$ cat src/rtl/riscv_fetch_unit.sv
// Instruction fetch unit: request sequencer, in-order response FIFO, redirect discard.
// Optional macro FETCH_PERF_CNT_EN adds perf_fetched/perf_discarded counters.
module riscv_fetch_unit #(
    parameter logic [31:0] RESET_PC        = 32'h0000_0000,
    parameter int          FIFO_DEPTH      = 4,
    parameter int          MAX_OUTSTANDING = 2
) (
    input  logic        clk,
    input  logic        reset,
    output logic        mem_req_valid,
    output logic [31:0] mem_req_addr,
    input  logic        mem_req_ready,
    input  logic        mem_rsp_valid,
    input  logic [31:0] mem_rsp_data,
    input  logic        redirect_valid,
    input  logic [31:0] redirect_pc,
    output logic        out_valid,
    output logic [31:0] out_instr,
    output logic [31:0] out_pc,
    input  logic        out_ready
`ifdef FETCH_PERF_CNT_EN
    ,
    output logic [31:0] perf_fetched,
    output logic [31:0] perf_discarded
`endif
);

    localparam int PW = $clog2(FIFO_DEPTH);
    localparam int CW = PW + 1;

    logic [31:0]   r_fetch_pc;
    logic [31:0]   r_rsp_pc;
    logic [CW-1:0] r_count;
    logic [CW-1:0] r_inflight;
    logic [CW-1:0] r_discard;
    logic [PW-1:0] r_rd_ptr;
    logic [PW-1:0] r_wr_ptr;
    logic [31:0]   r_instr_q [FIFO_DEPTH];
    logic [31:0]   r_pc_q    [FIFO_DEPTH];

    logic          w_req_fire;
    logic          w_rsp;
    logic          w_drop;
    logic          w_push;
    logic          w_pop;
    logic [CW-1:0] w_inflight_nxt;
    logic [CW:0]   w_occupancy;
    logic [31:0]   w_redirect_tgt;

    assign w_redirect_tgt = redirect_pc & 32'hFFFF_FFFC;
    assign w_occupancy    = {1'b0, r_count} + {1'b0, r_inflight};

    assign mem_req_valid = !reset && !redirect_valid
                        && (r_inflight < CW'(MAX_OUTSTANDING))
                        && (w_occupancy < (CW+1)'(FIFO_DEPTH));
    assign mem_req_addr  = r_fetch_pc;

    assign w_req_fire = mem_req_valid && mem_req_ready;
    // responses with nothing outstanding are stray and ignored entirely
    assign w_rsp      = mem_rsp_valid && (r_inflight != '0);
    assign w_drop     = w_rsp && (redirect_valid || (r_discard != '0));
    assign w_push     = w_rsp && !w_drop;
    assign w_pop      = out_valid && out_ready;

    assign w_inflight_nxt = r_inflight + CW'(w_req_fire) - CW'(w_rsp);

    assign out_valid = (r_count != '0) && !redirect_valid;
    assign out_instr = r_instr_q[r_rd_ptr];
    assign out_pc    = r_pc_q[r_rd_ptr];

    always_ff @(posedge clk) begin
        if (reset) begin
            r_fetch_pc <= RESET_PC & 32'hFFFF_FFFC;
            r_rsp_pc   <= RESET_PC & 32'hFFFF_FFFC;
            r_count    <= '0;
            r_inflight <= '0;
            r_discard  <= '0;
            r_rd_ptr   <= '0;
            r_wr_ptr   <= '0;
        end else begin
            r_inflight <= w_inflight_nxt;
            if (redirect_valid) begin
                // everything still in flight belongs to the old path
                r_fetch_pc <= w_redirect_tgt;
                r_rsp_pc   <= w_redirect_tgt;
                r_discard  <= w_inflight_nxt;
                r_count    <= '0;
                r_rd_ptr   <= '0;
                r_wr_ptr   <= '0;
            end else begin
                if (w_req_fire)
                    r_fetch_pc <= r_fetch_pc + 32'd4;
                if (w_rsp && (r_discard != '0))
                    r_discard <= r_discard - CW'(1);
                if (w_push) begin
                    r_wr_ptr <= r_wr_ptr + PW'(1);
                    r_rsp_pc <= r_rsp_pc + 32'd4;
                end
                if (w_pop)
                    r_rd_ptr <= r_rd_ptr + PW'(1);
                r_count <= r_count + CW'(w_push) - CW'(w_pop);
            end
        end
    end

    always_ff @(posedge clk) begin
        if (w_push) begin
            r_instr_q[r_wr_ptr] <= mem_rsp_data;
            r_pc_q[r_wr_ptr]    <= r_rsp_pc;
        end
    end

`ifdef FETCH_PERF_CNT_EN
    logic [31:0] r_perf_fetched;
    logic [31:0] r_perf_discarded;

    always_ff @(posedge clk) begin
        if (reset) begin
            r_perf_fetched   <= '0;
            r_perf_discarded <= '0;
        end else begin
            if (w_push)
                r_perf_fetched <= r_perf_fetched + 32'd1;
            if (w_drop)
                r_perf_discarded <= r_perf_discarded + 32'd1;
        end
    end

    assign perf_fetched   = r_perf_fetched;
    assign perf_discarded = r_perf_discarded;
`endif

endmodule

$ cat config.mk
export PLATFORM = ihp-sg13g2
export DESIGN_NAME = riscv_fetch_unit
export DESIGN_NICKNAME = d
export VERILOG_FILES = /design/src/rtl/riscv_fetch_unit.sv
export SDC_FILE = /design/constraint.sdc
export NUM_CORES = 1
export LEC_CHECK = 0
export ABC_AREA = 1
export ABC_CLOCK_PERIOD_IN_PS = 2600
export BUFFER_PORTS_ARGS = -buffer_cell sg13g2_buf_4
export CORE_ASPECT_RATIO = 1.4
export CORE_UTILIZATION = 59
export CTS_CLUSTER_DIAMETER = 200
export DETAILED_ROUTE_END_ITERATION = 8
export PLACE_DENSITY = 0.83
export SLEW_MARGIN = 20
export SYNTH_ARGS = -nofsm -noshare
export SYNTH_HDL_FRONTEND = slang
export SYNTH_SLANG_ARGS = --single-unit
$ cat constraint.sdc
create_clock -name clk -period 2.6 [get_ports clk]
set_input_delay 0.39 -clock clk [delete_from_list [all_inputs] [get_ports clk]]
set_output_delay 0.39 -clock clk [all_outputs]
set_load 0.02 [all_outputs]
==> qor.yml, run 1 <==
status: "finished clean"
hp-class: "in -> reg"
dpl-instance-area_sq_um: 33100
path_cells: "inv_1 -> nor3_2 -> nand4_1 -> buf_2 -> nor3_2 -> nand4_1 -> nor3_2 -> nand4_1 -> buf_2 -> nor3_2 -> nand3_1 -> nor3_2 -> nand3_1 -> nor2_2 -> nand3_1 -> nand2b_2 -> nand3_1 -> a21oi_2"
place_ws_ps: 92.1
yosys_register_bits: 323
path_common_cell: "nor3_2"
hold_violations: 0
cts_made_buffers: 50
power.density_nw_per_um2: 401
pin_count: 168
synthToLayoutAreaGrowth_pct: 28.2
crit_path_top_delay_cell: "dfrbpq_1"
hold_depth: 2
drv_fanout: 0
grt_pass1_wl_um: 88600
setup_violations: 0
fin_util_pct: 77.0
ys_seq_area_share_pct: 56.9
p_leak_nw: 922
period_share_pct: 94.6
rrSetupSlack_ps: 140
start_util_pct: 60.0
drtAntennaViolNets: 0
detailed_place_hpwl_um: 43000
finalSetupTns_ps: 0
r2r_cells: 18
ir_worst_vdd_v: 0.00767
row_count: 67
cts_max_level: 3
synth.distinct_cells: 29
post-route-drc-count: 0
core-area_sq_um: 46300
dpl.cell_count: 2332
max_freq_mhz: 407
slowest_delay_ps: 230
drive_above_1_share_pct: 10.8
maxCapViolCount: 0
period_minus_slack_ps: 2460
die_w_um: 218
r2r_start: "mem_req_addr[4]"
antenna_found_initial: 0
grt_max_degree: 9
syn-mean-instance-area_sq_um: 15.7
clock_path_buffers: 3
worst_r2r_endpoint: "mem_req_addr[30]"
crit_path_max_fanout: 5
drt_iter0_drc: 1027
cts_tree: "done"
wl_um: 56500
synth_area_sq_um: 27800
fin_skew_ps: 6.97
port-buffer-count: 161
maxSlewHeadroom_pct: 86.0
p_total_mw: 14.3
clock_latency_ps: 320
n_tap_cell: 0
final_cell_mix: "nand2_1, tiehi, dfrbpq_1, a21oi_1, o21ai_1"
worstMarginPinSlew_ps: 352
fin_cells: 2402
finish.net_count: 2466
final_area_sq_um: 35700
min_from: "reset"
fp.dieH_um: 292
cp.required_ps: 2790
place_congestion: 0.526
viasPerCell: 5.84
worst_slack_ps: 141
ys_warn_count: 1
cts.sinks: 323
clkTransAtPathRegs_ps: 30
die_area_sq_um: 63800
grt_overflow: 0
min_to: "mem_req_addr[8]"
maxSlewViolCount: 0
whs_ps: 219
grt_pass1_vias: 13600
clock-root-buffer: "buf_8"
end_kind: "flop"
diodes: 0
first_pass_iters: 5
via_count: 14000
avgRoutedWirePerCell_um: 23.5
track_usage_pct: 11.5
layout_commonest_cell: "nand2_1"
crit_type: "reg -> reg"
arrival_ps: 2650
synthCells: 1767
start_kind: "flop"
## worst max path at each step
stage / start / end / slack, ps / cells after the start
2_1_floorplan: mem_req_addr[2] / mem_req_addr[30] / 330 / 16
3_3_place_gp: r_rsp_pc[4] / r_rsp_pc[27] / 160 / 20
3_5_place_dp: r_rsp_pc[5] / r_rsp_pc[27] / 90 / 20
4_1_cts: r_rsp_pc[4] / r_rsp_pc[27] / 70 / 20
5_1_grt: mem_req_addr[4] / mem_req_addr[30] / -40 / 18
6_report: mem_req_addr[4] / mem_req_addr[30] / 140 / 18
## area by class of cell
type	count	area, sq um
Sequential cell	323	15800
Fill cell	1889	10700
Multi-Input combinational cell	1195	10400
Timing Repair Buffer	379	3970
Clock buffer	58	2430
Tie cell	327	2370
Inverter	120	657
## registers in the layout, summed over array words and instances, names as in the netlist, 3 cells and up, named ones only
name          cells
r_inflight        3
r_discard         3
mem_req_addr     30
r_instr_q       128
r_count           3
r_pc_q          120
r_rsp_pc         30
## kinds of logic (layout without fill, tap and decap cells)
family / Yosys count / after routing / synth area share [%]
AO/OA/AOI/OAI: 592 / 592 / 20.1
XOR/XNOR: 16 / 16 / 0.835
buffers and inverters: 247 / 557 / 5.76
flip-flops: 323 / 323 / 56.9
other: 2 / 327 / 0.0522
AND/OR/NAND/NOR: 587 / 587 / 16.4
## synth_stat cells (all sizes together)
| library cell | n | area share [%] |
|---|---|---|
| nand3 | 45 | 1.5 |
| nand3b | 4 | 0.18 |
| dfrbpq | 323 | 57 |
| a22oi | 96 | 3.7 |
| and2 | 6 | 0.20 |
| tielo | 1 | 0.026 |
| nor2 | 99 | 2.6 |
| a21o | 1 | 0.046 |
| o21ai | 207 | 6.8 |
| tiehi | 1 | 0.026 |
| nand2b | 14 | 0.48 |
| nor2b | 3 | 0.098 |
| a21oi | 283 | 9.3 |
| xor2 | 4 | 0.21 |
| a221oi | 5 | 0.26 |
| inv | 120 | 2.4 |
| buf | 127 | 3.4 |
| nand2 | 383 | 10 |
| xnor2 | 12 | 0.63 |
| nand4 | 6 | 0.23 |
| nor3 | 27 | 1.1 |
## worst max-delay path, delay by kind of cell, from the launching register on
family	cells	cell delay, ps
buffers and inverters	3	300
flip-flops	1	230
AND/OR/NAND/NOR	14	1750
AO/OA/AOI/OAI	1	70
## report_power, final
part,switching [mW],internal [mW]
Clock,1.47,2.97
Combinational,1.16,0.870
Sequential,0.240,7.59
## timing repair
action | CTS | global route
setup buffers | 0 | 12
hold buffers | 0 | 0
setup endpoints to repair | 0 | 12
resized for setup | 0 | 5
## layer usage
| layer | global-route usage, % | wire [um] | vias to the layer above |
|---|---|---|---|
| Metal1 | - | - | 7177 |
| Metal2 | 30.9 | 30800 | 6376 |
| Metal3 | 16.2 | 22500 | 483 |
| Metal4 | 0.628 | 3180 | 0 |
| Metal5 | 0 | 0 | - |
Note: power is estimated with default switching activity, not from simulation.
==> run 2, diff against run 1 <==
--- a/config.mk
+++ b/config.mk
@@ -12,6 +12,7 @@
 export CORE_UTILIZATION = 59
 export CTS_CLUSTER_DIAMETER = 200
 export DETAILED_ROUTE_END_ITERATION = 8
+export GPL_TIMING_DRIVEN = 0
 export PLACE_DENSITY = 0.83
 export SLEW_MARGIN = 20
 export SYNTH_ARGS = -nofsm -noshare
==> qor.yml, run 2 (synthesis results as in run 1) <==
dpl-instance-area_sq_um: 33300
cts.sinks: 323
row_count: 67
clock_latency_ps: 330
drt_iter0_drc: 1201
crit_path_max_fanout: 5
finalSetupTns_ps: 0
worstMarginPinSlew_ps: 280
maxSlewViolCount: 0
end_kind: "flop"
fin_cells: 2453
cts_tree: "done"
clock-root-buffer: "buf_8"
critical_path_depth: 20
drive_above_1_share_pct: 11.0
core-area_sq_um: 46300
cts_made_buffers: 50
largest_registers: "r_instr_q (128), r_pc_q (120)"
final_area_sq_um: 36000
maxCapViolCount: 0
diodes: 0
viasPerCell: 6.19
n_tap_cell: 0
cp.required_ps: 2800
period_share_pct: 96.9
detailed_place_hpwl_um: 52000
cts_max_level: 3
setup_violations: 0
start_kind: "flop"
fp.dieH_um: 292
ir_worst_vdd_v: 0.0152
place_ws_ps: -453
fin_skew_ps: 10.1
drtAntennaViolNets: 0
arrival_ps: 2720
crit_path_top_delay_cell: "dfrbpq_2"
worst_slack_ps: 79.5
path_cells: "nand2_2 -> nor3_2 -> nand4_1 -> buf_2 -> nor3_2 -> nand4_1 -> buf_2 -> nor3_2 -> nand4_1 -> buf_2 -> nor3_2 -> nand3_1 -> nor3_2 -> nand3_1 -> buf_4 -> nor2_2 -> nand3_1 -> nand2b_2 -> nand3_1 -> a21oi_2"
slowest_delay_ps: 210
finish.net_count: 2517
post-route-drc-count: 0
track_usage_pct: 14.1
start_util_pct: 60.0
dpl.cell_count: 2367
cp_top_family: "simple AND/OR/NAND/NOR gates"
antenna_found_initial: 0
power.density_nw_per_um2: 400
final_cell_mix: "nand2_1, tiehi, dfrbpq_1, a21oi_1, buf_1"
wl_metal4_um: 8310
top_register: "r_instr_q"
first_pass_iters: 5
synthToLayoutAreaGrowth_pct: 29.6
die_w_um: 218
r2r_cells: 20
p_leak_nw: 890
via_count: 15200
wl_um: 69100
maxSlewHeadroom_pct: 88.8
clkTransAtPathRegs_ps: 30
crit_buf_inv: 4
largest_reg_flops: 128
dr_wl_metal3_um: 25600
hp-class: "in -> reg"
period_minus_slack_ps: 2520
max_freq_mhz: 397
grt_setup_unrepaired: "yes"
port-buffer-count: 159
avgRoutedWirePerCell_um: 28.2
hold_violations: 0
layout_commonest_cell: "nand2_1"
path_common_cell: "nor3_2"
grt_max_degree: 9
pin_count: 168
grt_overflow: 0
grt_pass1_vias: 14500
drv_fanout: 0
crit_type: "reg -> reg"
status: "finished clean"
place_congestion: 0.522
grt_pass1_wl_um: 104000
hold_depth: 3
clock_path_buffers: 3
die_area_sq_um: 63800
wl_metal2_um: 35000
[run 2: what timing repair did]
item | CTS | global route
setup buffers | 5 | 23
resized for setup | 5 | 26
gates cloned | 0 | 0
setup endpoints to repair | 151 | 166
hold buffers | 0 | 0
pin swaps | 1 | 14
[run 2: per-layer routing]
layer	vias up	track usage [%]	share of wire, %
Metal5	-	0	0.19
Metal1	7286	-	-
Metal4	16	2.77	12
Metal2	6914	38.0	51
Metal3	956	18.0	37
[run 2: power breakdown]
| part | switching (mW) | internal (mW) |
|---|---|---|
| Combinational | 1.22 | 0.881 |
| Sequential | 0.237 | 7.59 |
| Clock | 1.50 | 2.97 |
| Total | 2.96 | 11.4 |
[run 2: final timing paths]
check | startpoint | endpoint | slack, ps
max reg2reg | mem_req_addr[3] | mem_req_addr[30] | 80
min | redirect_pc[8] | r_rsp_pc[8] | 260
max | mem_req_addr[3] | mem_req_addr[30] | 80
min reg2reg | r_instr_q[0][3] | r_instr_q[0][3] | 290
[run 2: cell type report]
class | instances | area (sq um)
flip-flops and latches | 323 | 15800
multi-input cells | 1195 | 10400
fillers | 1925 | 10300
repair buffers | 303 | 3390
clock buffers | 58 | 2430
tie cells | 327 | 2370
plain buffers | 127 | 949
inverters | 120 | 666
[run 2: metrics by stage]
step	hold WS (ps)	power [mW]	util, %
after floorplan	268	8.92	-
after global placement	278	9.82	70.1
after detailed placement	281	9.93	71.9
after CTS	232	14.4	77.3
after global routing	241	14.8	77.8
final	258	14.4	77.8
[run 2: worst min-delay path, delay by kind of cell]
kind / cells / cell delay (ps)
compound gates: 1 / 50
buf+inv: 1 / 60
simple gates: 1 / 40
==> run 3, diff against run 2 <==
--- a/config.mk
+++ b/config.mk
@@ -9,11 +9,12 @@
 export ABC_CLOCK_PERIOD_IN_PS = 2600
 export BUFFER_PORTS_ARGS = -buffer_cell sg13g2_buf_4
 export CORE_ASPECT_RATIO = 1.4
-export CORE_UTILIZATION = 59
+export CORE_UTILIZATION = 50
 export CTS_CLUSTER_DIAMETER = 200
 export DETAILED_ROUTE_END_ITERATION = 8
 export GPL_TIMING_DRIVEN = 0
-export PLACE_DENSITY = 0.83
+export MAX_ROUTING_LAYER = Metal4
+export PLACE_DENSITY = 0.72
 export SLEW_MARGIN = 20
 export SYNTH_ARGS = -nofsm -noshare
 export SYNTH_HDL_FRONTEND = slang
==> qor.yml, run 3 (synthesis results as in run 1) <==
nFillCells: 2740
drt_iter0_drc: 1069
fp.dieH_um: 314
place_congestion: 0.632
start_kind: "flop"
maxSlewHeadroom_pct: 87.9
grt_pass1_wl_um: 103000
setup_violations: 1
power.density_nw_per_um2: 398
rrSetupSlack_ps: -10
final_cell_mix: "nand2_1, tiehi, dfrbpq_1, a21oi_1, buf_1"
n_tap_cell: 0
worstMarginPinSlew_ps: 304
clock_latency_ps: 330
row_count: 73
track_usage_pct: 16.6
dpl.cell_count: 2367
fin_cells: 2466
fin_util_pct: 66.0
first_pass_iters: 5
final_area_sq_um: 36200
clock_path_buffers: 3
post-route-drc-count: 0
p_leak_nw: 1380
finalSetupTns_ps: -11.8
status: "finished with violations"
grt_max_degree: 9
drtAntennaViolNets: 0
crit_path_max_fanout: 5
dpl-instance-area_sq_um: 33300
antenna_found_initial: 0
maxSlewViolCount: 0
layout_commonest_cell: "nand2_1"
wl_metal4_um: 5810
dr_wl_metal3_um: 27100
cts_made_buffers: 50
hp-class: "in -> reg"
r2r_cells: 21
cts_max_level: 3
synthToLayoutAreaGrowth_pct: 30.1
period_share_pct: 100
diodes: 0
port-buffer-count: 159
via_count: 14800
ir_worst_vdd_v: 0.00593
clock-root-buffer: "buf_8"
avgRoutedWirePerCell_um: 27.9
hold_depth: 3
wl_um: 68900
grt_pass1_vias: 14500
die_w_um: 234
crit_type: "reg -> reg"
arrival_ps: 2810
max_freq_mhz: 383
hold_violations: 0
wl_metal2_um: 36000
clkTransAtPathRegs_ps: 30
finish.net_count: 2530
detailed_place_hpwl_um: 52800
drv_fanout: 0
cp.required_ps: 2800
drive_above_1_share_pct: 11.4
fin_skew_ps: 12.0
cts_hold_buf: 0
viasPerCell: 6.02
core-area_sq_um: 54800
cts.sinks: 323
die_area_sq_um: 73600
maxCapViolCount: 0
violations: "setup timing"
start_util_pct: 50.7
largest_registers: "r_instr_q (128), r_pc_q (120)"
end_kind: "flop"
largest_reg_flops: 128
pin_count: 168
top_register: "r_instr_q"
grt_setup_unrepaired: "yes"
period_minus_slack_ps: 2610
worst_slack_ps: -11.8
grt_overflow: 0
place_ws_ps: -511
cts_tree: "done"
==> run 3: final timing paths <==
| kind | endpoint | start |
|---|---|---|
| setup reg to reg | r_rsp_pc[27] | r_rsp_pc[3] |
| setup / recovery | r_rsp_pc[27] | r_rsp_pc[3] |
| hold reg to reg | r_pc_q[0][2] | r_pc_q[0][2] |
| hold / removal | r_rsp_pc[12] | redirect_pc[12] |
==> run 3: worst max-delay path, cell delays in order, from the launching register on <==
cell and delay, ps:
dfrbpq_2 200, nand2_2 70, nor3_2 110, nand4_1 170, nor3_2 160, nand4_1 150
buf_4 130, inv_4 20, nand3_1 100, nand2b_2 160, nor2_2 100, nand2_2 70
inv_2 40, nand2_2 90, nor3_2 170, nand3_1 210, nor2_2 140, nand2_2 80
nor2_2 100, a21oi_2 70, o21ai_1 50, a21oi_1 70
==> run 3: through the flow <==
| stage | hold WS (ps) | power, mW |
|---|---|---|
| global placement | 278 | 9.85 |
| global route | 230 | 14.9 |
| finish | 255 | 14.4 |
| detailed placement | 281 | 9.95 |
| CTS | 228 | 14.4 |
| floorplan | 268 | 8.92 |
==> run 3: cell type report <==
type | count | area [sq um] | area share (%)
repair buffers | 316 | 3490 | 9.64
plain buffers | 127 | 949 | 2.62
flip-flops and latches | 323 | 15800 | 43.8
tie cells | 327 | 2370 | 6.56
inverters | 120 | 675 | 1.87
clock buffers | 58 | 2430 | 6.73
multi-input cells | 1195 | 10400 | 28.8
==> run 3: where the power goes <==
part / switching [mW] / internal, mW / total (mW)
logic: 1.22 / 0.887 / 2.10
registers: 0.230 / 7.59 / 7.82
clock network: 1.51 / 2.97 / 4.48
==> run 3: metal layers <==
layer	GRT usage (%)	share of wire [%]	up-vias
Metal1	-	-	7304
Metal2	31.7	52	6830
Metal3	16.7	39	702
Metal4	1.34	8.4	0
Metal5	-	0	-
==> run 3: what timing repair did <==
item / 4_1_cts / 5_1_grt
gates cloned: 0 / 0
gates resized for setup: 7 / 35
setup buffers: 5 / 36
endpoints found under the setup margin: 178 / 159
pin swaps: 2 / 18
